--- src/rtl/mc_ctrl.sv ---
// mc_ctrl: multicycle Moore control FSM for the MIPS-subset datapath.
// Define MC_CTRL_MULDIV_EN to add mult/div/mfhi/mflo decode, the MDWAIT state and its stall counter.
module mc_ctrl #(
  parameter int MUL_CYCLES = 5,
  parameter int DIV_CYCLES = 34
) (
  input  logic        clk,
  input  logic        rst,
  input  logic [31:0] instr,
  input  logic [2:0]  compare,
  output logic        PCWr,
  output logic        IRWr,
  output logic        regwe,
  output logic        memwe,
  output logic        alusrc,
  output logic        validbr,
  output logic        turn,
  output logic [1:0]  regdst,
  output logic [2:0]  memtoreg,
  output logic [2:0]  jump,
  output logic [1:0]  extop,
  output logic [3:0]  aluop,
  output logic        illegal
);

  typedef enum logic [3:0] {
    S_INIT, S_FETCH, S_DECODE, S_MEMADR, S_MEMRD, S_MEMWB, S_MEMWR,
    S_EXEC, S_ALUWB, S_BRANCH, S_JUMP, S_JREG, S_MDWAIT
  } state_t;

  typedef enum logic [3:0] {
    K_ILL, K_LOAD, K_STORE, K_RALU, K_IALU, K_BR, K_J, K_JAL, K_JR,
    K_MUL, K_DIV, K_MFHI, K_MFLO
  } kind_t;

  state_t      state_q, state_d;
  kind_t       kind_s;
  logic [3:0]  alu_s;
  logic        br_taken_s;
  logic [5:0]  op_s, funct_s;
  logic [4:0]  rt_s;
  logic        unused_s;

  assign op_s    = instr[31:26];
  assign funct_s = instr[5:0];
  assign rt_s    = instr[20:16];

`ifdef MC_CTRL_MULDIV_EN
  localparam logic [5:0] MUL_LOAD = 6'(MUL_CYCLES - 1);
  localparam logic [5:0] DIV_LOAD = 6'(DIV_CYCLES - 1);
  logic [5:0] cnt_q, cnt_d;
  assign unused_s = ^{instr[25:21], instr[15:6]};
`else
  assign unused_s = ^{instr[25:21], instr[15:6], MUL_CYCLES[0], DIV_CYCLES[0]};
`endif

  // Instruction classification and the ALU operation used in EXEC
  always_comb begin
    kind_s = K_ILL;
    alu_s  = 4'h0;
    case (op_s)
      6'h00: begin
        case (funct_s)
          6'h00: begin kind_s = K_RALU; alu_s = 4'h8; end
          6'h02: begin kind_s = K_RALU; alu_s = 4'h9; end
          6'h03: begin kind_s = K_RALU; alu_s = 4'hA; end
          6'h08: kind_s = K_JR;
`ifdef MC_CTRL_MULDIV_EN
          6'h10: kind_s = K_MFHI;
          6'h12: kind_s = K_MFLO;
          6'h18, 6'h19: kind_s = K_MUL;
          6'h1A, 6'h1B: kind_s = K_DIV;
`endif
          6'h20, 6'h21: begin kind_s = K_RALU; alu_s = 4'h0; end
          6'h22, 6'h23: begin kind_s = K_RALU; alu_s = 4'h1; end
          6'h24: begin kind_s = K_RALU; alu_s = 4'h2; end
          6'h25: begin kind_s = K_RALU; alu_s = 4'h3; end
          6'h26: begin kind_s = K_RALU; alu_s = 4'h4; end
          6'h27: begin kind_s = K_RALU; alu_s = 4'h5; end
          6'h2A: begin kind_s = K_RALU; alu_s = 4'h6; end
          6'h2B: begin kind_s = K_RALU; alu_s = 4'h7; end
          default: kind_s = K_ILL;
        endcase
      end
      6'h01: begin
        if (rt_s == 5'd0 || rt_s == 5'd1) kind_s = K_BR;
        else                              kind_s = K_ILL;
      end
      6'h02: kind_s = K_J;
      6'h03: kind_s = K_JAL;
      6'h04, 6'h05, 6'h06, 6'h07: kind_s = K_BR;
      6'h08, 6'h09: begin kind_s = K_IALU; alu_s = 4'h0; end
      6'h0A: begin kind_s = K_IALU; alu_s = 4'h6; end
      6'h0B: begin kind_s = K_IALU; alu_s = 4'h7; end
      6'h0C: begin kind_s = K_IALU; alu_s = 4'h2; end
      6'h0D: begin kind_s = K_IALU; alu_s = 4'h3; end
      6'h0E: begin kind_s = K_IALU; alu_s = 4'h4; end
      6'h0F: begin kind_s = K_IALU; alu_s = 4'hB; end
      6'h20, 6'h21, 6'h23, 6'h24, 6'h25: kind_s = K_LOAD;
      6'h28, 6'h29, 6'h2B: kind_s = K_STORE;
      default: kind_s = K_ILL;
    endcase
  end

  // Branch condition from {zero, more, notless}; REGIMM rt[0] selects bgez over bltz
  always_comb begin
    case (op_s)
      6'h01:   br_taken_s = rt_s[0] ? compare[0] : ~compare[0];
      6'h04:   br_taken_s = compare[2];
      6'h05:   br_taken_s = ~compare[2];
      6'h06:   br_taken_s = ~compare[1];
      6'h07:   br_taken_s = compare[1];
      default: br_taken_s = 1'b0;
    endcase
  end

  // State register and stall counter
  always_ff @(posedge clk or negedge rst) begin
    if (!rst) begin
      state_q <= S_INIT;
`ifdef MC_CTRL_MULDIV_EN
      cnt_q   <= 6'd0;
`endif
    end else begin
      state_q <= state_d;
`ifdef MC_CTRL_MULDIV_EN
      cnt_q   <= cnt_d;
`endif
    end
  end

  // Next state and Moore outputs
  always_comb begin
    state_d  = state_q;
`ifdef MC_CTRL_MULDIV_EN
    cnt_d    = cnt_q;
`endif
    PCWr     = 1'b0;
    IRWr     = 1'b0;
    regwe    = 1'b0;
    memwe    = 1'b0;
    alusrc   = 1'b0;
    validbr  = 1'b0;
    turn     = 1'b0;
    regdst   = 2'b00;
    memtoreg = 3'b000;
    jump     = 3'b000;
    extop    = 2'b00;
    aluop    = 4'h0;
    illegal  = 1'b0;
    case (state_q)
      S_INIT:  state_d = S_FETCH;
      S_FETCH: begin
        PCWr    = 1'b1;
        IRWr    = 1'b1;
        turn    = 1'b1;
        state_d = S_DECODE;
      end
      S_DECODE: begin
        case (kind_s)
          K_LOAD, K_STORE:      state_d = S_MEMADR;
          K_RALU, K_IALU, K_JR: state_d = S_EXEC;
          K_BR:                 state_d = S_BRANCH;
          K_J, K_JAL:           state_d = S_JUMP;
`ifdef MC_CTRL_MULDIV_EN
          K_MUL: begin state_d = S_MDWAIT; cnt_d = MUL_LOAD; end
          K_DIV: begin state_d = S_MDWAIT; cnt_d = DIV_LOAD; end
          K_MFHI, K_MFLO:       state_d = S_ALUWB;
`endif
          default: begin
            illegal = 1'b1;
            state_d = S_FETCH;
          end
        endcase
      end
      S_MEMADR: begin
        alusrc  = 1'b1;
        extop   = 2'b01;
        state_d = (kind_s == K_STORE) ? S_MEMWR : S_MEMRD;
      end
      S_MEMWR: begin
        memwe   = 1'b1;
        state_d = S_FETCH;
      end
      S_MEMRD: state_d = S_MEMWB;
      S_MEMWB: begin
        regwe    = 1'b1;
        memtoreg = 3'b001;
        state_d  = S_FETCH;
      end
      S_EXEC: begin
        aluop  = alu_s;
        alusrc = (kind_s == K_IALU);
        if (op_s == 6'h0C || op_s == 6'h0D || op_s == 6'h0E) extop = 2'b00;
        else if (op_s == 6'h0F)                               extop = 2'b10;
        else                                                  extop = 2'b01;
        state_d = (kind_s == K_JR) ? S_JREG : S_ALUWB;
      end
      S_ALUWB: begin
        regwe  = 1'b1;
        regdst = (kind_s == K_IALU) ? 2'b00 : 2'b01;
`ifdef MC_CTRL_MULDIV_EN
        if (kind_s == K_MFHI)      memtoreg = 3'b011;
        else if (kind_s == K_MFLO) memtoreg = 3'b100;
        else                       memtoreg = 3'b000;
`endif
        state_d = S_FETCH;
      end
      S_BRANCH: begin
        aluop   = 4'h1;
        jump    = 3'b001;
        validbr = br_taken_s;
        PCWr    = br_taken_s;
        state_d = S_FETCH;
      end
      S_JUMP: begin
        PCWr = 1'b1;
        jump = 3'b010;
        if (kind_s == K_JAL) begin
          regwe    = 1'b1;
          regdst   = 2'b10;
          memtoreg = 3'b010;
        end else begin
          regwe    = 1'b0;
        end
        state_d = S_FETCH;
      end
      S_JREG: begin
        PCWr    = 1'b1;
        jump    = 3'b011;
        state_d = S_FETCH;
      end
`ifdef MC_CTRL_MULDIV_EN
      // Counter was preloaded with N-1 on entry, so exactly N cycles are spent here
      S_MDWAIT: begin
        if (cnt_q == 6'd0) state_d = S_FETCH;
        else               cnt_d   = cnt_q - 6'd1;
      end
`endif
      default: state_d = S_INIT;
    endcase
  end

endmodule

--- config.mk ---
export PLATFORM = ihp-sg13g2
export DESIGN_NAME = mc_ctrl
export DESIGN_NICKNAME = d
export VERILOG_FILES = /design/src/rtl/mc_ctrl.sv
export SDC_FILE = /design/constraint.sdc
export NUM_CORES = 1
export LEC_CHECK = 0
export BUFFER_PORTS_ARGS = -buffer_cell sg13g2_buf_2
export CORE_MARGIN = 20
export CORE_UTILIZATION = 28
export DETAILED_ROUTE_END_ITERATION = 16
export PLACE_DENSITY = 0.61
export SYNTH_ARGS = -nofsm -noshare
export SYNTH_HDL_FRONTEND = slang
export SYNTH_SLANG_ARGS = --single-unit
--- constraint.sdc ---
create_clock -name clk -period 1.3 [get_ports clk]
set_clock_uncertainty 0.1 [all_clocks]
set_input_delay 0.13 -clock clk [delete_from_list [all_inputs] [get_ports clk]]
set_output_delay 0.13 -clock clk [all_outputs]
set_load 0.03 [all_outputs]
==> impl_results.md, run 1 <==
* Die Footprint at approximately 0.012 mm²
* Largest registers: state_q x4
* DRC violations left at 0
* Vias per cell at 5.49
* Antenna diode count at 0
* Hold Slack at between 0.09 and 0.1 ns
* Drt first pass iters at 4
* Core Footprint at about 0.0044 mm²
* Pwr Density at around 480 mW/mm²
* CTS sink count at 4
* CTS tree: built
* Antenna violations before repair at 0
* Number of global-route vias before repair at between 1,000 and 1,500
* Row count at 17
* Grt Metal4 use at 0
* Maximum vdd drop at around 1.4 mV
* Max FFs per register at 4
* Max Fclk at approximately 0.79 GHz
* CP max FO at 6
* Max Slew Vio Count at 0
* Root Driver: buf_2
* Tapcell count at 0
* Cell area after layout at ~0.0018 mm²
* Area growth syn-to-layout at 36.0%
* Vias at about 980
* Worst rel slew slack at 0.927
* CP Launch Type: flop
* Synth cell types at 27
* Finished Core Util at 0.412
* Num CTS Buffers at 3
* Busiest grt layer: Metal2
* Chip width at around 110 µm
* Initial Utilization at 0.303
* Gr ovfl total at 0
* CTS clk-pin slew, worst paths at 0.03 ns
* Least-Margin Pin Slew at between 0.15 and 0.2 ns
* Final min period at between 1 and 1.5 ns
* Mean post-synth cell area at around 10 µm²
* Total power draw at a little under 0.9 mW
* Largest Register: state_q
* Critical Path RT at roughly 1.1 ns
* DRT antenna net count at 0
* Placed cell area at approximately 0.0017 mm²
* Status: finished, final reports clean
* Crit. End Element: output pin
* IO Count at 59
* Final Hold Violating Endpoints at 0
* FF+latch area at 196 µm²
* Post-layout nets at roughly 220
* Initial DRC count at 68
* Metal3 usage at 0.0776
* Non-filler cells, final at between 150 and 200
* Tcrit/Tclk final at 0.978
* I/O Buffers at approximately 40
* Worst skew pair latency at ~0.14 ns
* Syn Inst Count at approximately 130
* Most frequent cells in the layout: 43 x buf_2, 16 x nand2_1, 13 x nor2_1
* Global-route wire length before repair at approximately 6400 µm
* Fillers at between 300 and 400
* Accumulated negative setup slack at 0 ns
* Dpl cells at 172
* Pin count of the biggest net entering global routing at 9
* Total GRT Usage at 0.0465
* Max Cap Viol at 0
* GRT Metal2 Usage at 0.112
* Hpwl dp at about 3400 µm
* Setup CP Type: flop to output pin
* Routability cong. at about 0.58
* Longest Clk Path Bufs at 2
* Die Ht at around 110 µm
* Multi-input gate area in the final layout at 0.00104 mm²
* PnR worst setup slack at about 0.028 ns
* Min-Delay Path Class: input port to async pin
* Synth warn at 1
* Pleak at 167 nW
* Drt total wl at around 4000 µm
* Fraction of layout cells with a size suffix above 1 at 0.296
* RSZ-0062 raised after global routing: true
* WL per Instance at about 22 µm
* Dpl ws at 0.0744 ns
* CP Data Arrival Time at around 1.0 ns
* Register area share after synthesis at 0.147
* Reg2reg path depth at 7
* Setup violators final at 0
* Post-synthesis cell area at 0.00134 mm²
* Synth Register Bits at 4
* H-tree levels at 1
* Commonest non-fill, non-tap cell in the layout: buf_2
* Max-fanout violation count at 0
[critical path, cell delays in order (launching register included)]
cell	delay [ns]
dfrbpq_1	0.22
nor2b_2	0.08
nand3_1	0.10
buf_4	0.11
nor2_2	0.05
and4_1	0.16
nand2b_1	0.10
buf_8	0.09
[cell type report]
class	instances	share of cell area
inverter	7	0.0210
tie	2	0.00799
timing repair buffer	54	0.278
sequential	4	0.108
clock buffer	3	0.0150
multi-input combinational	109	0.570
[kinds of logic (layout without fill, tap and decap cells)]
logic type / after synthesis / in the layout / synth area share
AO/OA/AOI/OAI: 27 / 27 / 0.192
AND/OR/NAND/NOR: 80 / 80 / 0.544
buffers and inverters: 14 / 64 / 0.0910
XOR/XNOR: 2 / 2 / 0.0217
flip-flops: 4 / 4 / 0.147
other: 1 / 2 / 0.00544
[synthesized netlist by cell type, drive strengths merged]
| library cell | instances | area share |
|---|---|---|
| nor4 | 4 | 0.033 |
| xor2 | 1 | 0.011 |
| and2 | 7 | 0.048 |
| xnor2 | 1 | 0.011 |
| a21o | 2 | 0.019 |
| and4 | 2 | 0.022 |
| nand3b | 2 | 0.019 |
| nand3 | 8 | 0.054 |
| a22oi | 2 | 0.016 |
| buf | 7 | 0.063 |
| nor2b | 7 | 0.053 |
| dfrbpq | 4 | 0.15 |
| nand2 | 16 | 0.087 |
| a21oi | 12 | 0.082 |
| tielo | 1 | 0.0054 |
| o21ai | 11 | 0.075 |
| nand4 | 3 | 0.024 |
| nor3 | 7 | 0.053 |
| nor2 | 14 | 0.079 |
| inv | 7 | 0.029 |
| or4 | 1 | 0.011 |
| or2 | 1 | 0.0068 |
| nand2b | 8 | 0.054 |
[report_power, final]
group | switching [mW] | internal [mW]
clock network | 0.0315 | 0.0450
logic | 0.329 | 0.207
registers | 0.0354 | 0.230
[metal layers]
layer	wire length, µm	up-vias
Metal3	1850	10
Metal2	2080	430
Metal5	0	-
Metal4	54	0
Metal1	-	542
[final timing paths]
path	startpoint	endpoint	slack, ns
setup / recovery	state_q[3]	aluop[3]	0.03
hold / removal	rst	state_q[2]	0.09
setup reg to reg	state_q[3]	state_q[1]	0.28
hold reg to reg	state_q[0]	state_q[2]	0.31
max in group asynchronous	rst	state_q[1]	0.99
min in group clk	instr[3]	state_q[0]	0.19
[timing repair]
| action | in CTS | in global routing |
|---|---|---|
| endpoints found under the setup margin | 5 | 9 |
| endpoints found under the hold margin | 0 | 0 |
| resized for setup | 3 | 5 |
| pin swaps | 1 | 4 |
| hold buffers | 0 | 0 |
| setup buffers | 1 | 3 |
Note: power is estimated with default switching activity, not from simulation.
==> inputs of run 2 (changes only) <==
--- a/config.mk
+++ b/config.mk
@@ -9,7 +9,7 @@
 export CORE_MARGIN = 20
 export CORE_UTILIZATION = 28
 export DETAILED_ROUTE_END_ITERATION = 16
-export PLACE_DENSITY = 0.61
+export PLACE_DENSITY = 0.59
 export SYNTH_ARGS = -nofsm -noshare
 export SYNTH_HDL_FRONTEND = slang
 export SYNTH_SLANG_ARGS = --single-unit
==> impl_results.md, run 2 (synthesized netlist as in run 1, its figures left out) <==
* Status: finished, final reports clean
* Antenna violations before repair at 0
* DRT antenna net count at 0
* Drt first pass iters at 4
* CP Capture Point: aluop[3]
* R2r startpoint: state_q[2]
* Most frequent cells in the layout: 44 x buf_2, 16 x nand2_1, 13 x nor2_1, 13 x buf_1, 12 x a21oi_1
* Pin count of the biggest net entering global routing at 9
* Dpl ws at 0.0346 ns
* CP Data Arrival Time at roughly 1.1 ns
* Tcrit/Tclk final at 0.982
* Initial Utilization at 0.303
* I/O Buffers at between 40 and 50
* CP Launch Type: flop
* Reg2reg path depth at 8
* Final Hold Violating Endpoints at 0
* Number of global-route vias before repair at 1,052
* RSZ-0062 raised after global routing: true
* Sw frac at 0.454
* Fillers at between 300 and 400
* Commonest non-fill, non-tap cell in the layout: buf_2
* Largest registers: state_q x4
* Drt total wl at 4010 µm
* Worst rel slew slack at 0.933
* Critical R2R Capture: state_q[1]
* CTS sink count at 4
* CP max FO at 4
* Core Footprint at 0.00441 mm²
* Longest Clk Path Bufs at 2
* H-tree levels at 1
* Worst skew pair latency at between 0.1 and 0.15 ns
* Global-route wire length before repair at 6290 µm
* Die Ht at about 110 µm
* Vias per cell at 5.70
* Reg2Reg Setup Slack at about 0.18 ns
* CTS clk-pin slew, worst paths at ~0.030 ns
* Clk pwr share at 0.081
* Max-fanout violation count at 0
* Chip width at 109 µm
* Internal power at around 0.49 mW
* Tapcell count at 0
* Critical path origin: state_q[2]
* Die Footprint at around 0.012 mm²
* Min-Delay Path Class: input port to async pin
* # hold bufs at CTS at 0
* Area growth syn-to-layout at 38.0%
* Total GRT Usage at 0.0454
* Max Slew Vio Count at 0
* DRC violations left at 0
* Placed cell area at 0.00169 mm²
* PnR worst setup slack at 0.0237 ns
* Register share of total power at 0.304
* Setup CP Type: flop to output pin
* Routability cong. at ~0.56
* CTS tree: built
* IO Count at between 50 and 60
* Maximum vdd drop at 1.42 mV
* Max FFs per register at 4
* Max Cap Viol at 0
* Pwr Density at 485 mW/mm²
* Least-Margin Pin Slew at around 0.17 ns
* Largest Register: state_q
* Num CTS Buffers at 3
* Vias at about 1,000
* Antenna diode count at 0
* Root Driver: buf_2
* Row count at 17
* Final min period at around 1.3 ns
* Post-layout nets at approximately 220
* Gr ovfl total at 0
* Pleak at 164 nW
* Initial DRC count at between 40 and 50
* WL per Instance at 22.0 µm
* Fraction of layout cells with a size suffix above 1 at 0.308
* Max Fclk at between 0.7 and 0.8 GHz
* P_sw at between 0.4 and 0.5 mW
* Hpwl dp at 3400 µm
* Setup violators final at 0
* Critical Path RT at between 1 and 1.5 ns
* Crit. End Element: output pin
* Combinational Power Share at 0.614
* Cell area after layout at ~0.0018 mm²
-- run 2: cell count changes in the layout (fill, tap and decap cells not counted) --
| cell | change |
|---|---|
| inv_2 | +1 |
| inv_1 | -1 |
| buf_2 | +1 |
| buf_1 | +2 |
| dfrbpq_1 | -1 |
| dfrbpq_2 | +1 |
-- run 2: how the worst min path moves through the flow --
stage / from / end / slack, ns / cells past startpoint
after floorplan: rst / state_q[0] / 0.13 / 0
after global placement: rst / state_q[2] / 0.22 / 1
after detailed placement: rst / state_q[2] / 0.23 / 1
after CTS: rst / state_q[3] / 0.09 / 1
after global routing: rst / state_q[0] / 0.09 / 1
final: rst / state_q[3] / 0.09 / 1
-- run 2: critical path: stages, from the launching register on --
cell      delay (ns)
dfrbpq_2        0.19
nor2b_2         0.11
nand3_1         0.10
buf_4           0.11
nor2_2          0.06
and4_1          0.15
nand2b_1        0.09
buf_8           0.09
-- run 2: power by group through the flow --
stage	clock network, mW	logic (mW)	registers, mW
6_report	0.0728	0.549	0.272
5_1_grt	0.0777	0.602	0.278
4_1_cts	0.0735	0.533	0.271
3_5_place_dp	0	0.521	0.270
3_3_place_gp	0	0.515	0.269
2_1_floorplan	0	0.372	0.253
-- run 2: repair_timing --
item	in CTS	in global routing
endpoints found under the setup margin	5	10
setup buffers	2	6
gates cloned	0	0
pin swaps	0	5
gates resized for setup	3	8
-- run 2: area by class of cell --
cell class | instances | area [µm²] | share of cell area
repair buffers | 57 | 528 | 0.286
clock buffers | 3 | 27.2 | 0.0148
inverters | 7 | 39.9 | 0.0217
flip-flops and latches | 4 | 198 | 0.107
multi-input cells | 109 | 1040 | 0.562
tie cells | 2 | 14.5 | 0.00787
-- run 2: through the flow --
stage,total power [mW],hold WS (ns),TNS [ns],cells,util
final,0.894,0.0905,0,182,0.418
after floorplan,0.625,0.127,0,129,-
after global routing,0.958,0.0894,-0.0600,182,0.418
after detailed placement,0.791,0.229,0,171,0.383
after CTS,0.878,0.0920,0,176,0.398
after global placement,0.784,0.224,0,171,0.383
-- run 2: layer usage --
| layer | track usage | wire [µm] | up-vias |
|---|---|---|---|
| Metal1 | - | - | 546 |
| Metal2 | 0.117 | 2060 | 468 |
| Metal3 | 0.0705 | 1870 | 23 |
| Metal4 | 0 | 88 | 0 |
| Metal5 | 0 | 0 | - |
==> inputs of run 3 (changes only) <==
--- a/config.mk
+++ b/config.mk
@@ -6,7 +6,6 @@
 export NUM_CORES = 1
 export LEC_CHECK = 0
 export BUFFER_PORTS_ARGS = -buffer_cell sg13g2_buf_2
-export CORE_MARGIN = 20
 export CORE_UTILIZATION = 28
 export DETAILED_ROUTE_END_ITERATION = 16
 export PLACE_DENSITY = 0.59
==> impl_results.md, run 3 (synthesized netlist as in run 1, its figures left out) <==
* Status: finished, final reports clean
* Total GRT Usage at 0.0504
* Most frequent cells in the layout: 45 x buf_2, 14 x nand2_1, 12 x nor2_1, 12 x a21oi_1, 12 x buf_1
* Worst rel slew slack at 0.924
* Largest registers: state_q x4
* Row count at 17
* Critical Path RT at between 1 and 1.5 ns
* Sw frac at 0.458
* Crit. End Element: output pin
* WL per Instance at about 22 µm
* Max Cap Viol at 0
* Metal4 routed WL at approximately 140 µm
* Setup violators final at 0
* Metal3 Wirelength at around 1800 µm
* H-tree levels at 1
* Pin count of the biggest net entering global routing at 9
* Maximum vdd drop at approximately 2.9 mV
* Wl on Metal2 at 2050 µm
* Gr ovfl total at 0
* DRT antenna net count at 0
* RSZ-0062 raised after global routing: true
* CTS tree: built
* Chip width at roughly 100 µm
* Non-filler cells, final at between 150 and 200
* CP Data Arrival Time at between 1 and 1.5 ns
* CTS sink count at 4
* Fillers at roughly 300
* Vias per cell at ~5.6
* Dpl ws at 0.0609 ns
* Area growth syn-to-layout at 40.8%
* Antenna diode count at 0
* Max Slew Vio Count at 0
* Die Footprint at approximately 0.011 mm²
* Die Ht at approximately 100 µm
* Commonest non-fill, non-tap cell in the layout: buf_2
* Tapcell count at 0
* P_sw at 0.426 mW
* Number of global-route vias before repair at between 1,000 and 1,500
* Pleak at between 150 and 200 nW
* PnR worst setup slack at 0.0142 ns
* Global-route wire length before repair at 6130 µm
* DRC violations left at 0
* Max FFs per register at 4
* I/O Buffers at 41
* Dpl cells at around 170
* CTS clk-pin slew, worst paths at around 0.03 ns
* Routability cong. at ~0.53
* Tcrit/Tclk final at 0.989
* Fraction of layout cells with a size suffix above 1 at 0.333
* Initial DRC count at 86
* Drt first pass iters at 4
* Drt total wl at between 4000 and 5000 µm
* Reg2Reg Setup Slack at approximately 0.24 ns
* CP max FO at 4
* Setup CP Type: flop to output pin
* Internal power at ~0.50 mW
* Worst skew pair latency at about 0.14 ns
* Final Hold Violating Endpoints at 0
* Max Fclk at about 0.78 GHz
* Combinational Power Share at 0.652
* Longest Clk Path Bufs at 2
* FF+latch area at 198 µm²
* Final min period at between 1 and 1.5 ns
* Initial Utilization at 0.303
* Finished Core Util at 0.426
* Clk pwr share at 0.084
* Core Footprint at between 0.004 and 0.005 mm²
* Pwr Density at between 400 and 500 mW/mm²
* Post-layout nets at 222
* Multi-input gate area in the final layout at about 0.0010 mm²
* Antenna violations before repair at 0
* Hpwl dp at ~3300 µm
* Min-Delay Path Class: input port to async pin
* Root Driver: buf_2
* Hold Slack at 0.0830 ns
* Total power draw at roughly 0.93 mW
* Largest Register: state_q
* CP Launch Type: flop
* Num CTS Buffers at 3
* Vias at 1,031
* IO Count at 59
* Max-fanout violation count at 0
* Register share of total power at 0.264
* Least-Margin Pin Slew at about 0.19 ns
run 3: worst paths after layout:
kind                       startpoint         end  depth (start not counted)
setup / recovery           state_q[2]    aluop[3]                          7
hold / removal                    rst  state_q[2]                          1
setup reg to reg           state_q[2]  state_q[1]                          7
hold reg to reg            state_q[1]  state_q[3]                          3
max in group asynchronous         rst  state_q[0]                          1
min in group clk             instr[3]  state_q[0]                          5
run 3: worst max-delay path: stages, from the launching register on:
cell and delay, ns:
dfrbpq_2 0.19, nor2b_2 0.11, nand3_1 0.10, buf_4 0.12, nor2_2 0.06, and4_1 0.15, nand2b_1 0.09, buf_8 0.09
run 3: power groups by stage:
| stage | Clock (mW) | Combinational, mW | Sequential, mW |
|---|---|---|---|
| floorplan | 0 | 0.372 | 0.253 |
| global placement | 0 | 0.552 | 0.244 |
| detailed placement | 0 | 0.559 | 0.246 |
| CTS | 0.0805 | 0.565 | 0.246 |
| global route | 0.0892 | 0.667 | 0.247 |
| finish | 0.0778 | 0.606 | 0.246 |
run 3: layout make-up:
| cell class | instances | area share |
|---|---|---|
| multi-input cells | 109 | 0.557 |
| inverters | 7 | 0.0212 |
| clock buffers | 3 | 0.0145 |
| flip-flops and latches | 4 | 0.105 |
| repair buffers | 58 | 0.294 |
| tie cells | 2 | 0.00772 |
run 3: layer usage:
metal	track usage	vias to the layer above	part of all wire
Metal5	0	-	0
Metal4	0	0	0.035
Metal3	0.0821	27	0.46
Metal2	0.125	454	0.51
Metal1	-	550	-
run 3: through the flow:
stage | area (µm²) | TNS (ns)
3_5_place_dp | 1710 | 0
2_1_floorplan | 1340 | 0
3_3_place_gp | 1710 | 0
5_1_grt | 1880 | -0.116
6_report | 1880 | 0
4_1_cts | 1770 | 0
run 3: timing repair:
item / CTS / global route
gates resized for setup: 2 / 14
pin swaps: 1 / 3
setup buffers: 1 / 5
endpoints found under the setup margin: 5 / 12
hold buffers: 0 / 0
